--- src/rtl/muldiv_exec_unit.sv ---
// Iterative multiply/divide execute unit: radix-2 shift-add multiply and restoring
// shift-subtract divide, 32 iterations plus one sign-fixup cycle, results held in HI/LO.
module muldiv_exec_unit #(
    parameter int WIDTH = 32,
    parameter int CNT_W = 6
) (
    input  logic             clk,
    input  logic             rst_n,
    input  logic             start,
    input  logic [1:0]       op,
    input  logic [WIDTH-1:0] operand_a,
    input  logic [WIDTH-1:0] operand_b,
    input  logic             flush,
    output logic             busy,
    output logic             done,
    output logic [WIDTH-1:0] hi,
    output logic [WIDTH-1:0] lo,
    output logic             div_by_zero
);

    localparam logic [1:0] S_IDLE  = 2'd0;
    localparam logic [1:0] S_CALC  = 2'd1;
    localparam logic [1:0] S_FIXUP = 2'd2;
    localparam logic [1:0] S_DONE  = 2'd3;

    logic [1:0]       r_state;
    logic [CNT_W-1:0] r_cnt;
    logic             r_is_div;
    logic             r_neg_res;
    logic             r_neg_rem;
    logic             r_dbz;
    logic [WIDTH-1:0] r_a_raw;
    logic [WIDTH-1:0] r_b_mag;
    logic [WIDTH-1:0] r_acc;
    logic [WIDTH-1:0] r_q;
    logic [WIDTH-1:0] r_hi;
    logic [WIDTH-1:0] r_lo;
    logic             r_dbz_out;

    logic             w_signed;
    logic             w_a_neg;
    logic             w_b_neg;
    logic [WIDTH-1:0] w_a_mag;
    logic [WIDTH-1:0] w_b_mag;
    logic [WIDTH:0]   w_add;
    logic [WIDTH:0]   w_shift;
    logic [WIDTH:0]   w_diff;
    logic             w_ge;
    logic [2*WIDTH-1:0] w_prod;

    assign w_signed = ~op[0];
    assign w_a_neg  = w_signed & operand_a[WIDTH-1];
    assign w_b_neg  = w_signed & operand_b[WIDTH-1];
    assign w_a_mag  = w_a_neg ? (~operand_a + WIDTH'(1)) : operand_a;
    assign w_b_mag  = w_b_neg ? (~operand_b + WIDTH'(1)) : operand_b;

    // Multiply: {acc,q} shifts right, adding the multiplier magnitude into acc when q[0] is set.
    assign w_add   = {1'b0, r_acc} + (r_q[0] ? {1'b0, r_b_mag} : {(WIDTH+1){1'b0}});
    // Divide: remainder in acc, dividend bits shift out of q's MSB while quotient bits shift in.
    assign w_shift = {r_acc, r_q[WIDTH-1]};
    assign w_diff  = w_shift - {1'b0, r_b_mag};
    assign w_ge    = ~w_diff[WIDTH];
    assign w_prod  = {r_acc, r_q};

    assign busy        = (r_state == S_CALC) || (r_state == S_FIXUP);
    assign done        = (r_state == S_DONE);
    assign hi          = r_hi;
    assign lo          = r_lo;
    assign div_by_zero = r_dbz_out;

    always_ff @(posedge clk or negedge rst_n) begin
        if (!rst_n) begin
            r_state   <= S_IDLE;
            r_cnt     <= '0;
            r_is_div  <= 1'b0;
            r_neg_res <= 1'b0;
            r_neg_rem <= 1'b0;
            r_dbz     <= 1'b0;
            r_a_raw   <= '0;
            r_b_mag   <= '0;
            r_acc     <= '0;
            r_q       <= '0;
            r_hi      <= '0;
            r_lo      <= '0;
            r_dbz_out <= 1'b0;
        end else begin
            case (r_state)
                S_IDLE: begin
                    if (start && !flush) begin
                        r_is_div  <= op[1];
                        r_neg_res <= w_a_neg ^ w_b_neg;
                        r_neg_rem <= w_a_neg;
                        r_dbz     <= op[1] && (operand_b == '0);
                        r_a_raw   <= operand_a;
                        r_b_mag   <= w_b_mag;
                        r_acc     <= '0;
                        r_q       <= w_a_mag;
                        r_cnt     <= '0;
                        r_state   <= S_CALC;
                    end
                end
                S_CALC: begin
                    if (flush) begin
                        r_state <= S_IDLE;
                    end else begin
                        if (!r_is_div) begin
                            r_acc <= w_add[WIDTH:1];
                            r_q   <= {w_add[0], r_q[WIDTH-1:1]};
                        end else begin
                            r_acc <= w_ge ? w_diff[WIDTH-1:0] : w_shift[WIDTH-1:0];
                            r_q   <= {r_q[WIDTH-2:0], w_ge};
                        end
                        r_cnt <= r_cnt + CNT_W'(1);
                        if (r_cnt == CNT_W'(WIDTH-1)) begin
                            r_state <= S_FIXUP;
                        end
                    end
                end
                S_FIXUP: begin
                    if (flush) begin
                        r_state <= S_IDLE;
                    end else begin
                        if (!r_is_div) begin
                            {r_hi, r_lo} <= r_neg_res ? -w_prod : w_prod;
                            r_dbz_out    <= 1'b0;
                        end else if (r_dbz) begin
                            r_lo      <= '1;
                            r_hi      <= r_a_raw;
                            r_dbz_out <= 1'b1;
                        end else begin
                            r_lo      <= r_neg_res ? -r_q : r_q;
                            r_hi      <= r_neg_rem ? -r_acc : r_acc;
                            r_dbz_out <= 1'b0;
                        end
                        r_state <= S_DONE;
                    end
                end
                default: begin
                    r_state <= S_IDLE;
                end
            endcase
        end
    end

endmodule
--- config.mk ---
export PLATFORM = ihp-sg13g2
export DESIGN_NAME = muldiv_exec_unit
export DESIGN_NICKNAME = d
export VERILOG_FILES = /design/src/rtl/muldiv_exec_unit.sv
export SDC_FILE = /design/constraint.sdc
export NUM_CORES = 1
export LEC_CHECK = 0
export BUFFER_PORTS_ARGS = -buffer_cell sg13g2_buf_2
export CORE_MARGIN = 25
export CORE_UTILIZATION = 65
export CTS_CLUSTER_SIZE = 4
export DETAILED_ROUTE_END_ITERATION = 12
export GPL_ROUTABILITY_DRIVEN = 0
export MAX_ROUTING_LAYER = Metal4
export PLACE_DENSITY = 0.95
export SETUP_SLACK_MARGIN = 0.4
export SLEW_MARGIN = 20
export SYNTH_ARGS = -nofsm -noshare
export SYNTH_HDL_FRONTEND = slang
export SYNTH_SLANG_ARGS = --single-unit
--- constraint.sdc ---
create_clock -name clk -period 9.45 [get_ports clk]
set_clock_uncertainty 0.2 [all_clocks]
set_input_delay 2.835 -clock clk [delete_from_list [all_inputs] [get_ports clk]]
set_output_delay 2.835 -clock clk [all_outputs]
set_load 0.03 [all_outputs]
==> results of run 1 <==
==> worst max-delay path, cell delays in order <==
cell and delay [ps]:
buf_2 120, nor4_2 260, and4_1 280, and4_1 220
nand2b_1 180, nor4_2 220, nand2b_1 160, nor3_2 170
nand3_1 180, or2_1 180, or3_1 240, nor4_2 260
nand2b_2 130, or2_1 200, nor3_1 150, mux2_1 200
a21o_1 120
==> cell usage in the layout, fill, tap and decap left out, types with 9 or more instances in the layout <==
cell type,count
dfrbpq_1,205
or2_1,22
nand3_1,50
buf_8,9
nor2b_1,38
nand2b_1,49
mux2_1,44
or3_1,14
nand3b_1,10
nor4_1,22
nand2_1,290
and4_1,9
xnor2_1,196
inv_1,126
nor3_1,48
xor2_1,66
or4_1,12
buf_16,56
a21oi_1,100
a221oi_1,32
nand4_1,25
o21ai_1,344
buf_1,241
buf_2,136
a22oi_1,106
nor2_1,157
a21o_1,29
and2_1,31
==> area by class of cell <==
class                           count  area share, %
Inverter                          125          2.001
Sequential cell                   205          29.54
Timing Repair Buffer              377          8.775
Multi-Input combinational cell   1719          51.55
Clock buffer                       65          8.097
Clock inverter                      2        0.03736
==> registers in the layout, summed over array words and instances (netlist names), 2 cells and up <==
name	count
r_b_mag	32
r_q	32
r_acc	32
r_state	2
r_a_raw	32
r_cnt	6
lo	32
hi	32
==> cells by family (layout without fill, tap and decap cells) <==
group / count (synthesis) / count (layout) / share of synthesized area (%)
AOI/OAI and AO/OA: 611 / 611 / 19.62
xor gates and xnor gates: 262 / 262 / 12.41
buffers and inverters: 429 / 569 / 10.03
DFF: 205 / 205 / 32.78
muxes: 44 / 44 / 2.606
and+or+nand+nor: 802 / 802 / 22.55
==> how the worst min path moves through the flow <==
stage	endpoint	cells after the start
4_1_cts	hi[12]$_DFFE_PN0P_	2
3_5_place_dp	hi[12]$_DFFE_PN0P_	2
5_1_grt	hi[20]$_DFFE_PN0P_	2
3_3_place_gp	hi[17]$_DFFE_PN0P_	2
6_report	hi[20]$_DFFE_PN0P_	2
2_1_floorplan	r_a_raw[5]$_DFFE_PN0P_	2
==> where the power goes <==
group	internal, mW	switching [mW]
Clock	0.922	0.387
Sequential	1.35	0.144
Combinational	0.573	0.993
==> layer usage <==
| layer | share of wire (%) | global-route usage, % | vias to the layer above |
|---|---|---|---|
| Metal4 | 20 | 4.090 | 0 |
| Metal5 | 0 | - | - |
| Metal2 | 40 | 38.89 | 8853 |
| Metal3 | 40 | 21.99 | 2560 |
| Metal1 | - | - | 8293 |
==> metrics by stage <==
| step | setup WS, ps | power, mW |
|---|---|---|
| after global routing | 3382 | 4.494 |
| after detailed placement | 3586 | 2.897 |
| after global placement | 3692 | 2.823 |
| after CTS | 3573 | 4.268 |
| final | 3358 | 4.365 |
| after floorplan | 3878 | 2.585 |
==> results.cfg, run 1 <==
[timing]
hold_violations = 0
fmax_mhz = 164.2
slew_headroom_pct = 76.78
fin_crit_sh_pct = 64.47
drv_fanout = 0
worst_pin_slew_ps = 582.2
setup_violations = 0
rsz0062_at_grt = no
post-route-min-period_ps = 6092
tns_ps = 0
timing.hold.ws_ps = 82.04
slew_viol_final = 0

[clock_network]
root_buffer = buf_8
cts_tree = built
cts_resized = 0
clockBufferDepth = 3
cts_made_buffers = 61
cts_setup_buffers = 0
hold_buffers = 0
cts_sinks = 205
clock_latency_ps = 350
clkSlewWorstSetupHoldPaths_ps = 20
htreeDepth = 3

[route]
post_drt_wl_per_cell_um = 35.65
finalWirelength_mm = 88.86
remaining_drc_errors = 0
via_count = 19706
metal2_length_mm = 35.41
first_iter_violations = 2779
vias_per_cell = 7.905
ant_nets = 0
wl_metal3_mm = 35.63
dr_wl_metal4_mm = 17.83
drt_first_pass_iters = 7

[setup_path]
worstPathMaxFanout = 5
setup.worst_path.class = input port to flop
cp.arrival_ps = 6110
required_ps = 9470
cp-end-kind = flop
worstRegToRegCells = 19
rr_endpoint = r_acc[5]$_DFFE_PN0P_
reg2reg_setup_slack_ps = 5320
r2r-start = r_q[31]$_DFFE_PN0P_
endpoint = r_q[30]$_DFFE_PN0P_
cp-start-kind = input port
crit_start = operand_a[1]

[floorplanning]
nWellTaps = 0
die_x_um = 267.1
core_area_mm2 = 0.04664
rows = 57
initial_core_util_pct = 65.69
ios = 137
fp.dieH_um = 267.1
die-area_mm2 = 0.07135

[place]
dpl-instance-area_mm2 = 0.03123
place_hpwl_mm = 59.14
place_inst = 2426
io_buffer_count = 136

[global_routing]
grt_max_degree = 9
grt_pass1_vias = 18008
grt_overflow_total = 0
antenna_found_initial = 0
grt_pass1_wl_mm = 133.5
track_usage_pct = 21.68

[power]
p_leak_nw = 1078
powerDensity_mw_per_mm2 = 128.4
vdd_drop_max_mv = 2.605

[synthesis]
synth_common_cells = 344 x o21ai_1, 290 x nand2_1, 266 x buf_1
syn-num-nets = 2423
syn-cell-area_mm2 = 0.03064
yosysSeqAreaShare_pct = 32.78
synth_flop_cell = dfrbpq_1
ys_types = 34
synthCells = 2353
syn_avg_cell_area_um2 = 13.02
yosysWarnings = 1
yosys.area.top_type = dfrbpq_1
yosysMostFrequentCell = o21ai_1
synth_top_area_share_pct = 32.78
synth_area_leaders = dfrbpq_1 33%, o21ai_1 10%, xnor2_1 9.3%
synth-seq-cells = 205

[cells_and_area]
multi_input_area_mm2 = 0.01752
diodes = 0
fin_area_mm2 = 0.03399
final_nets = 2559
areaGrowthSynthToFinish_pct = 10.96
layoutNonFillerInstCount = 2493
final_util_pct = 72.88
nFillCells = 1871
regArea_mm2 = 0.01004
drive_gt1_share_pct = 8.785

[hold_path]
min-delay-start = hi[20]$_DFFE_PN0P_
hold_path.class = flop to flop

[run_status]
status = complete, no violations

[job]
cap_viol_max_count = 0
(Power assumes the default switching activity.)
==> run 2, diff against run 1 <==
--- a/config.mk
+++ b/config.mk
@@ -7,12 +7,12 @@
 export LEC_CHECK = 0
 export BUFFER_PORTS_ARGS = -buffer_cell sg13g2_buf_2
 export CORE_MARGIN = 25
-export CORE_UTILIZATION = 65
+export CORE_UTILIZATION = 62
 export CTS_CLUSTER_SIZE = 4
 export DETAILED_ROUTE_END_ITERATION = 12
 export GPL_ROUTABILITY_DRIVEN = 0
 export MAX_ROUTING_LAYER = Metal4
-export PLACE_DENSITY = 0.95
+export PLACE_DENSITY = 0.92
 export SETUP_SLACK_MARGIN = 0.4
 export SLEW_MARGIN = 20
 export SYNTH_ARGS = -nofsm -noshare
==> constraint.sdc (replaced) <==
create_clock -name clk -period 6.1 [get_ports clk]
set_clock_uncertainty 0.2 [all_clocks]
set_input_delay 1.83 -clock clk [delete_from_list [all_inputs] [get_ports clk]]
set_output_delay 1.83 -clock clk [all_outputs]
set_load 0.03 [all_outputs]
==> results.cfg, run 2 (same netlist as run 1, synthesis figures left out) <==
[run_status]
status = complete, no violations

[cells_and_area]
drive_gt1_share_pct = 8.785
final_cell_mix = 344 x o21ai_1, 290 x nand2_1, 241 x buf_1
nFillCells = 2077
final_util_pct = 69.92
areaGrowthSynthToFinish_pct = 10.96
layout_commonest_cell = o21ai_1
diodes = 0
final_nets = 2559

[clock_network]
htreeDepth = 3
cts_sinks = 205
clock_latency_ps = 340
cts_resized = 0
hold_buffers = 0
cts_setup_buffers = 0
cts_tree = built
root_buffer = buf_8
cts_made_buffers = 61
clockBufferDepth = 3
clkSlewWorstSetupHoldPaths_ps = 20

[global_routing]
antenna_found_initial = 0
grt_max_degree = 9
track_usage_pct = 19.23
grt_pass1_vias = 17016
grt_overflow_total = 0
grt_pass1_wl_mm = 122.8

[route]
post_drt_wl_per_cell_um = 32.44
first_iter_violations = 2716
drt_first_pass_iters = 6
ant_nets = 0
remaining_drc_errors = 0
vias_per_cell = 7.584
finalWirelength_mm = 80.86
via_count = 18907

[place]
place_ws_ps = 1199
io_buffer_count = 136
place_hpwl_mm = 57.21

[power]
powerDensity_mw_per_mm2 = 195.7
vdd_drop_max_mv = 3.079
p_total_mw = 6.654
p_leak_nw = 1194

[setup_path]
cp-end-kind = flop
worstPathCellList = buf_2 > nor4_2 > and4_1 > and4_1 > nand2b_1 > nor4_2 > nand2b_1 > nor3_2 > nand3_1 > or2_1 > or3_1 > nor4_2 > nand2b_2 > or2_1 > nor3_1 > mux2_1 > a21o_1
cp.arrival_ps = 4570
setup.worst_path.class = input port to flop
cp_num_buf_inv = 1
crit_slowest_cell = and4_1
worstPathMaxFanout = 6
cp-start-kind = input port
critPathTopFamily = simple AND/OR/NAND/NOR gates
required_ps = 6110
crit_top_cell = nor4_2
slowest_delay_ps = 250

[timing]
worst_pin_slew_ps = 580.6
fmax_mhz = 219.2
rsz0062_at_grt = no
setup_violations = 0
post-route-min-period_ps = 4561
tns_ps = 0
drv_fanout = 0
setup_ws_ps = 1539
slew_headroom_pct = 76.85
hold_violations = 0
slew_viol_final = 0
fin_crit_sh_pct = 74.77

[floorplanning]
fp.dieH_um = 272.3
rows = 58
die-area_mm2 = 0.07414
initial_core_util_pct = 63.02
die_x_um = 272.3
ios = 137
nWellTaps = 0
core_area_mm2 = 0.04862

[hold_path]
hold_path.class = flop to flop

[job]
cap_viol_max_count = 0
[run 2: cell counts in the layout (fill, tap and decap cells not counted)]
No cell type changed its count.
[run 2: per-layer routing]
| metal | wire [um] | GRT usage (%) | share of wire, % |
|---|---|---|---|
| Metal2 | 35710 | 35.84 | 44 |
| Metal3 | 32290 | 19.35 | 40 |
| Metal4 | 12860 | 2.451 | 16 |
| Metal5 | 0 | - | 0 |
[run 2: through the flow]
| stage | area, um^2 | hold WS (ps) | instances |
|---|---|---|---|
| 6_report | 33990 | 80.30 | 2493 |
| 5_1_grt | 33990 | 98.92 | 2493 |
| 3_5_place_dp | 31230 | 75.99 | 2426 |
| 2_1_floorplan | 30640 | 60.41 | 2353 |
| 4_1_cts | 33990 | 83.21 | 2493 |
| 3_3_place_gp | 31230 | 75.32 | 2426 |
[run 2: path summary, 6_finish.rpt]
| kind | startpoint | to | slack (ps) | cells after the start |
|---|---|---|---|---|
| max reg2reg | r_b_mag[17]$_DFFE_PN0P_ | r_acc[7]$_DFFE_PN0P_ | 1750 | 20 |
| min in group asynchronous | rst_n | r_a_raw[22]$_DFFE_PN0P_ | 1740 | 2 |
| max | operand_a[0] | r_q[30]$_DFFE_PN0P_ | 1540 | 17 |
| max in group asynchronous | rst_n | r_acc[1]$_DFFE_PN0P_ | 3030 | 6 |
| min | hi[17]$_DFFE_PN0P_ | hi[17]$_DFFE_PN0P_ | 80 | 2 |
| min reg2reg | hi[17]$_DFFE_PN0P_ | hi[17]$_DFFE_PN0P_ | 80 | 2 |
[run 2: final cells by class]
class                           count  area [um^2]  share of cell area, %
Inverter                          125        680.4                  2.001
Multi-Input combinational cell   1719        17520                  51.55
Clock inverter                      2        12.70                0.03736
Timing Repair Buffer              377         2983                  8.775
Sequential cell                   205        10040                  29.54
Clock buffer                       65         2752                  8.097
[run 2: report_power, final]
part,internal [mW],total (mW),switching (mW)
clock network,1.43,2.00,0.569
registers,2.09,2.30,0.216
logic,0.888,2.35,1.47
total,4.40,6.65,2.25
[run 2: worst register-to-register path, delay by kind of cell (launching register included)]
family	cells	stage delay, ps
flops	1	250
xor+xnor	2	400
compound gates	5	990
buf+inv	5	1020
simple gates	8	1370
==> run 3, diff against run 2 <==
--- a/config.mk
+++ b/config.mk
@@ -5,6 +5,7 @@
 export SDC_FILE = /design/constraint.sdc
 export NUM_CORES = 1
 export LEC_CHECK = 0
+export ABC_AREA = 1
 export BUFFER_PORTS_ARGS = -buffer_cell sg13g2_buf_2
 export CORE_MARGIN = 25
 export CORE_UTILIZATION = 62
==> constraint.sdc (replaced) <==
create_clock -name clk -period 4.3 [get_ports clk]
set_clock_uncertainty 0.2 [all_clocks]
set_input_delay 1.29 -clock clk [delete_from_list [all_inputs] [get_ports clk]]
set_output_delay 1.29 -clock clk [all_outputs]
set_load 0.03 [all_outputs]
==> results.cfg, run 3 <==
[synthesis]
synth_area_leaders = dfrbpq_1 35%, a21oi_1 9.1%, nand2_1 8.1%
synthCells = 2389
synth_comb_area_leader = simple AND/OR/NAND/NOR gates
synth-seq-cells = 205
synth_top_area_share_pct = 34.56
synth_xor_area_share_pct = 4.595
synth_common_cells = 325 x nand2_1, 293 x a21oi_1, 273 x inv_1
synthSimpleGateAreaFrac_pct = 26.67
yosysWarnings = 1
yosysSeqAreaShare_pct = 34.56
yosys.area.top_type = dfrbpq_1
synth_flop_cell = dfrbpq_1
syn-cell-area_mm2 = 0.02906
syn_avg_cell_area_um2 = 12.17
synth_mux_area_share_pct = 0.1873
yosysMostFrequentCell = nand2_1
synth_compound_area_share_pct = 21.25
ys_types = 36
syn-num-nets = 2459

[route]
ant_nets = 0
vias_per_cell = 8.215
metal2_length_mm = 47.65
finalWirelength_mm = 138.4
wl_metal3_mm = 50.10
dr_wl_metal4_mm = 40.66
drt_first_pass_iters = 13
top_layer = Metal4
first_iter_violations = 5468
remaining_drc_errors = 39
via_count = 26404
post_drt_wl_per_cell_um = 43.07

[floorplanning]
rows = 56
ios = 137
die_x_um = 266.5
nWellTaps = 0
initial_core_util_pct = 63.57
core_area_mm2 = 0.04572
die-area_mm2 = 0.07103
fp.dieH_um = 266.5

[cells_and_area]
final_util_pct = 85.33
final_cell_mix = 656 x buf_1, 279 x nand2_1, 254 x inv_1
fin_area_mm2 = 0.03901
areaGrowthSynthToFinish_pct = 34.23
final_nets = 3279
layout_commonest_cell = buf_1
drive_gt1_share_pct = 18.89

[hold_path]
hold_end = r_cnt[2]$_DFFE_PN0P_
hold_path.class = flop to flop
min-delay-start = r_cnt[2]$_DFFE_PN0P_
min_delay_path_depth = 2

[clock_network]
hold_buffers = 0
clkSlewWorstSetupHoldPaths_ps = 30
cts_sinks = 205
cts_tree = built
htreeDepth = 3
clockBufferDepth = 3
cts_made_buffers = 61
clock_latency_ps = 380
root_buffer = buf_8

[timing]
tns_ps = -18890
setup_violations = 50
fmax_mhz = 187.6
fin_crit_sh_pct = 123.9
rsz0062_at_grt = yes
post-route-min-period_ps = 5330
hold_violations = 0
slew_viol_final = 0
slew_headroom_pct = 75.69
drv_fanout = 0
setup_ws_ps = -1030
worst_pin_slew_ps = 609.5

[setup_path]
slowest_delay_ps = 130
reg2reg_setup_slack_ps = -430
worstRegToRegCells = 53
cp-end-kind = flop
worstPathMaxFanout = 2
crit_top_cell = buf_1
required_ps = 4320
rr_endpoint = lo[8]$_DFFE_PN0P_
cp-start-kind = input port
r2r-start = r_q[0]$_DFFE_PN0P_
cp.arrival_ps = 5350
setup.worst_path.class = input port to flop
crit_slowest_cell = a22oi_1

[job]
cap_viol_max_count = 0

[global_routing]
grt_max_degree = 9
grt_pass1_vias = 20498
grt_pass1_wl_mm = 155.3
antenna_found_initial = 1
track_usage_pct = 25.60
grt_overflow_total = 0

[power]
vdd_drop_max_mv = 13.96
p_leak_nw = 861.1
powerDensity_mw_per_mm2 = 370.9

[run_status]
status = complete, but fails checks
violations = DRC, setup timing

[place]
dpl-instance-area_mm2 = 0.03002
io_buffer_count = 136
place_hpwl_mm = 55.52
run 3: layout make-up:
class / count / area, um^2
inverters: 304 / 1845
diodes: 1 / 5.443
clock buffers: 65 / 2752
repair buffers: 947 / 8393
clock inverters: 2 / 12.70
multi-input cells: 1690 / 15950
fillers: 1213 / 6710
flip-flops and latches: 205 / 10060
run 3: critical path, delay by kind of cell:
kind | cells | cell delay (ps)
buffers and inverters | 47 | 3540
AO/OA/AOI/OAI | 3 | 320
AND/OR/NAND/NOR | 2 | 130
run 3: power by group:
part	switching (mW)	internal, mW	total [mW]
sequential	0.682	3.71	4.40
combinational	4.99	2.06	7.04
clock	1.00	2.03	3.03
total	6.67	7.80	14.5
run 3: timing repair:
item                                    4_1_cts  5_1_grt
pin swaps                                    40      118
endpoints found under the setup margin       66      103
setup buffers                               438      157
resized for setup                            25      345
run 3: through the flow:
| step | instances | setup slack, ps | hold WS, ps | power [mW] |
|---|---|---|---|---|
| after detailed placement | 2551 | -166.3 | 83.65 | 9.053 |
| after global placement | 2551 | -92.38 | 79.97 | 8.822 |
| final | 3214 | -1030 | 97.60 | 14.47 |
| after floorplan | 2389 | 254.0 | 64.67 | 7.865 |
| after CTS | 3056 | 11.19 | 89.27 | 12.05 |
| after global routing | 3214 | -1081 | 115.5 | 14.58 |
run 3: kinds of logic (layout without fill, tap and decap cells):
| group | Yosys count | in the layout |
|---|---|---|
| multiplexers | 3 | 3 |
| AO/OA/AOI/OAI | 652 | 652 |
| other | 0 | 1 |
| buffers and inverters | 494 | 1318 |
| AND/OR/NAND/NOR | 943 | 943 |
| flip-flops | 205 | 205 |
| XOR/XNOR | 92 | 92 |
run 3: worst max-delay path by stage:
stage / end / start / cells past startpoint / slack [ps]
finish: r_q[4]$_DFFE_PN0P_ / operand_a[3] / 52 / -1030
detailed placement: r_b_mag[31]$_DFFE_PN0P_ / operand_b[2] / 31 / -170
global placement: r_dbz$_DFFE_PN0P_ / operand_b[2] / 31 / -90
floorplan: r_q[31]$_DFFE_PN0P_ / operand_a[0] / 37 / 250
global route: r_q[4]$_DFFE_PN0P_ / operand_a[3] / 52 / -1080
CTS: r_q[4]$_DFFE_PN0P_ / operand_a[0] / 52 / 10
run 3: layer usage:
layer	vias to the layer above	GRT usage (%)
Metal1	9628	-
Metal2	11547	45.20
Metal3	5229	23.88
Metal4	0	8.187
Metal5	-	-
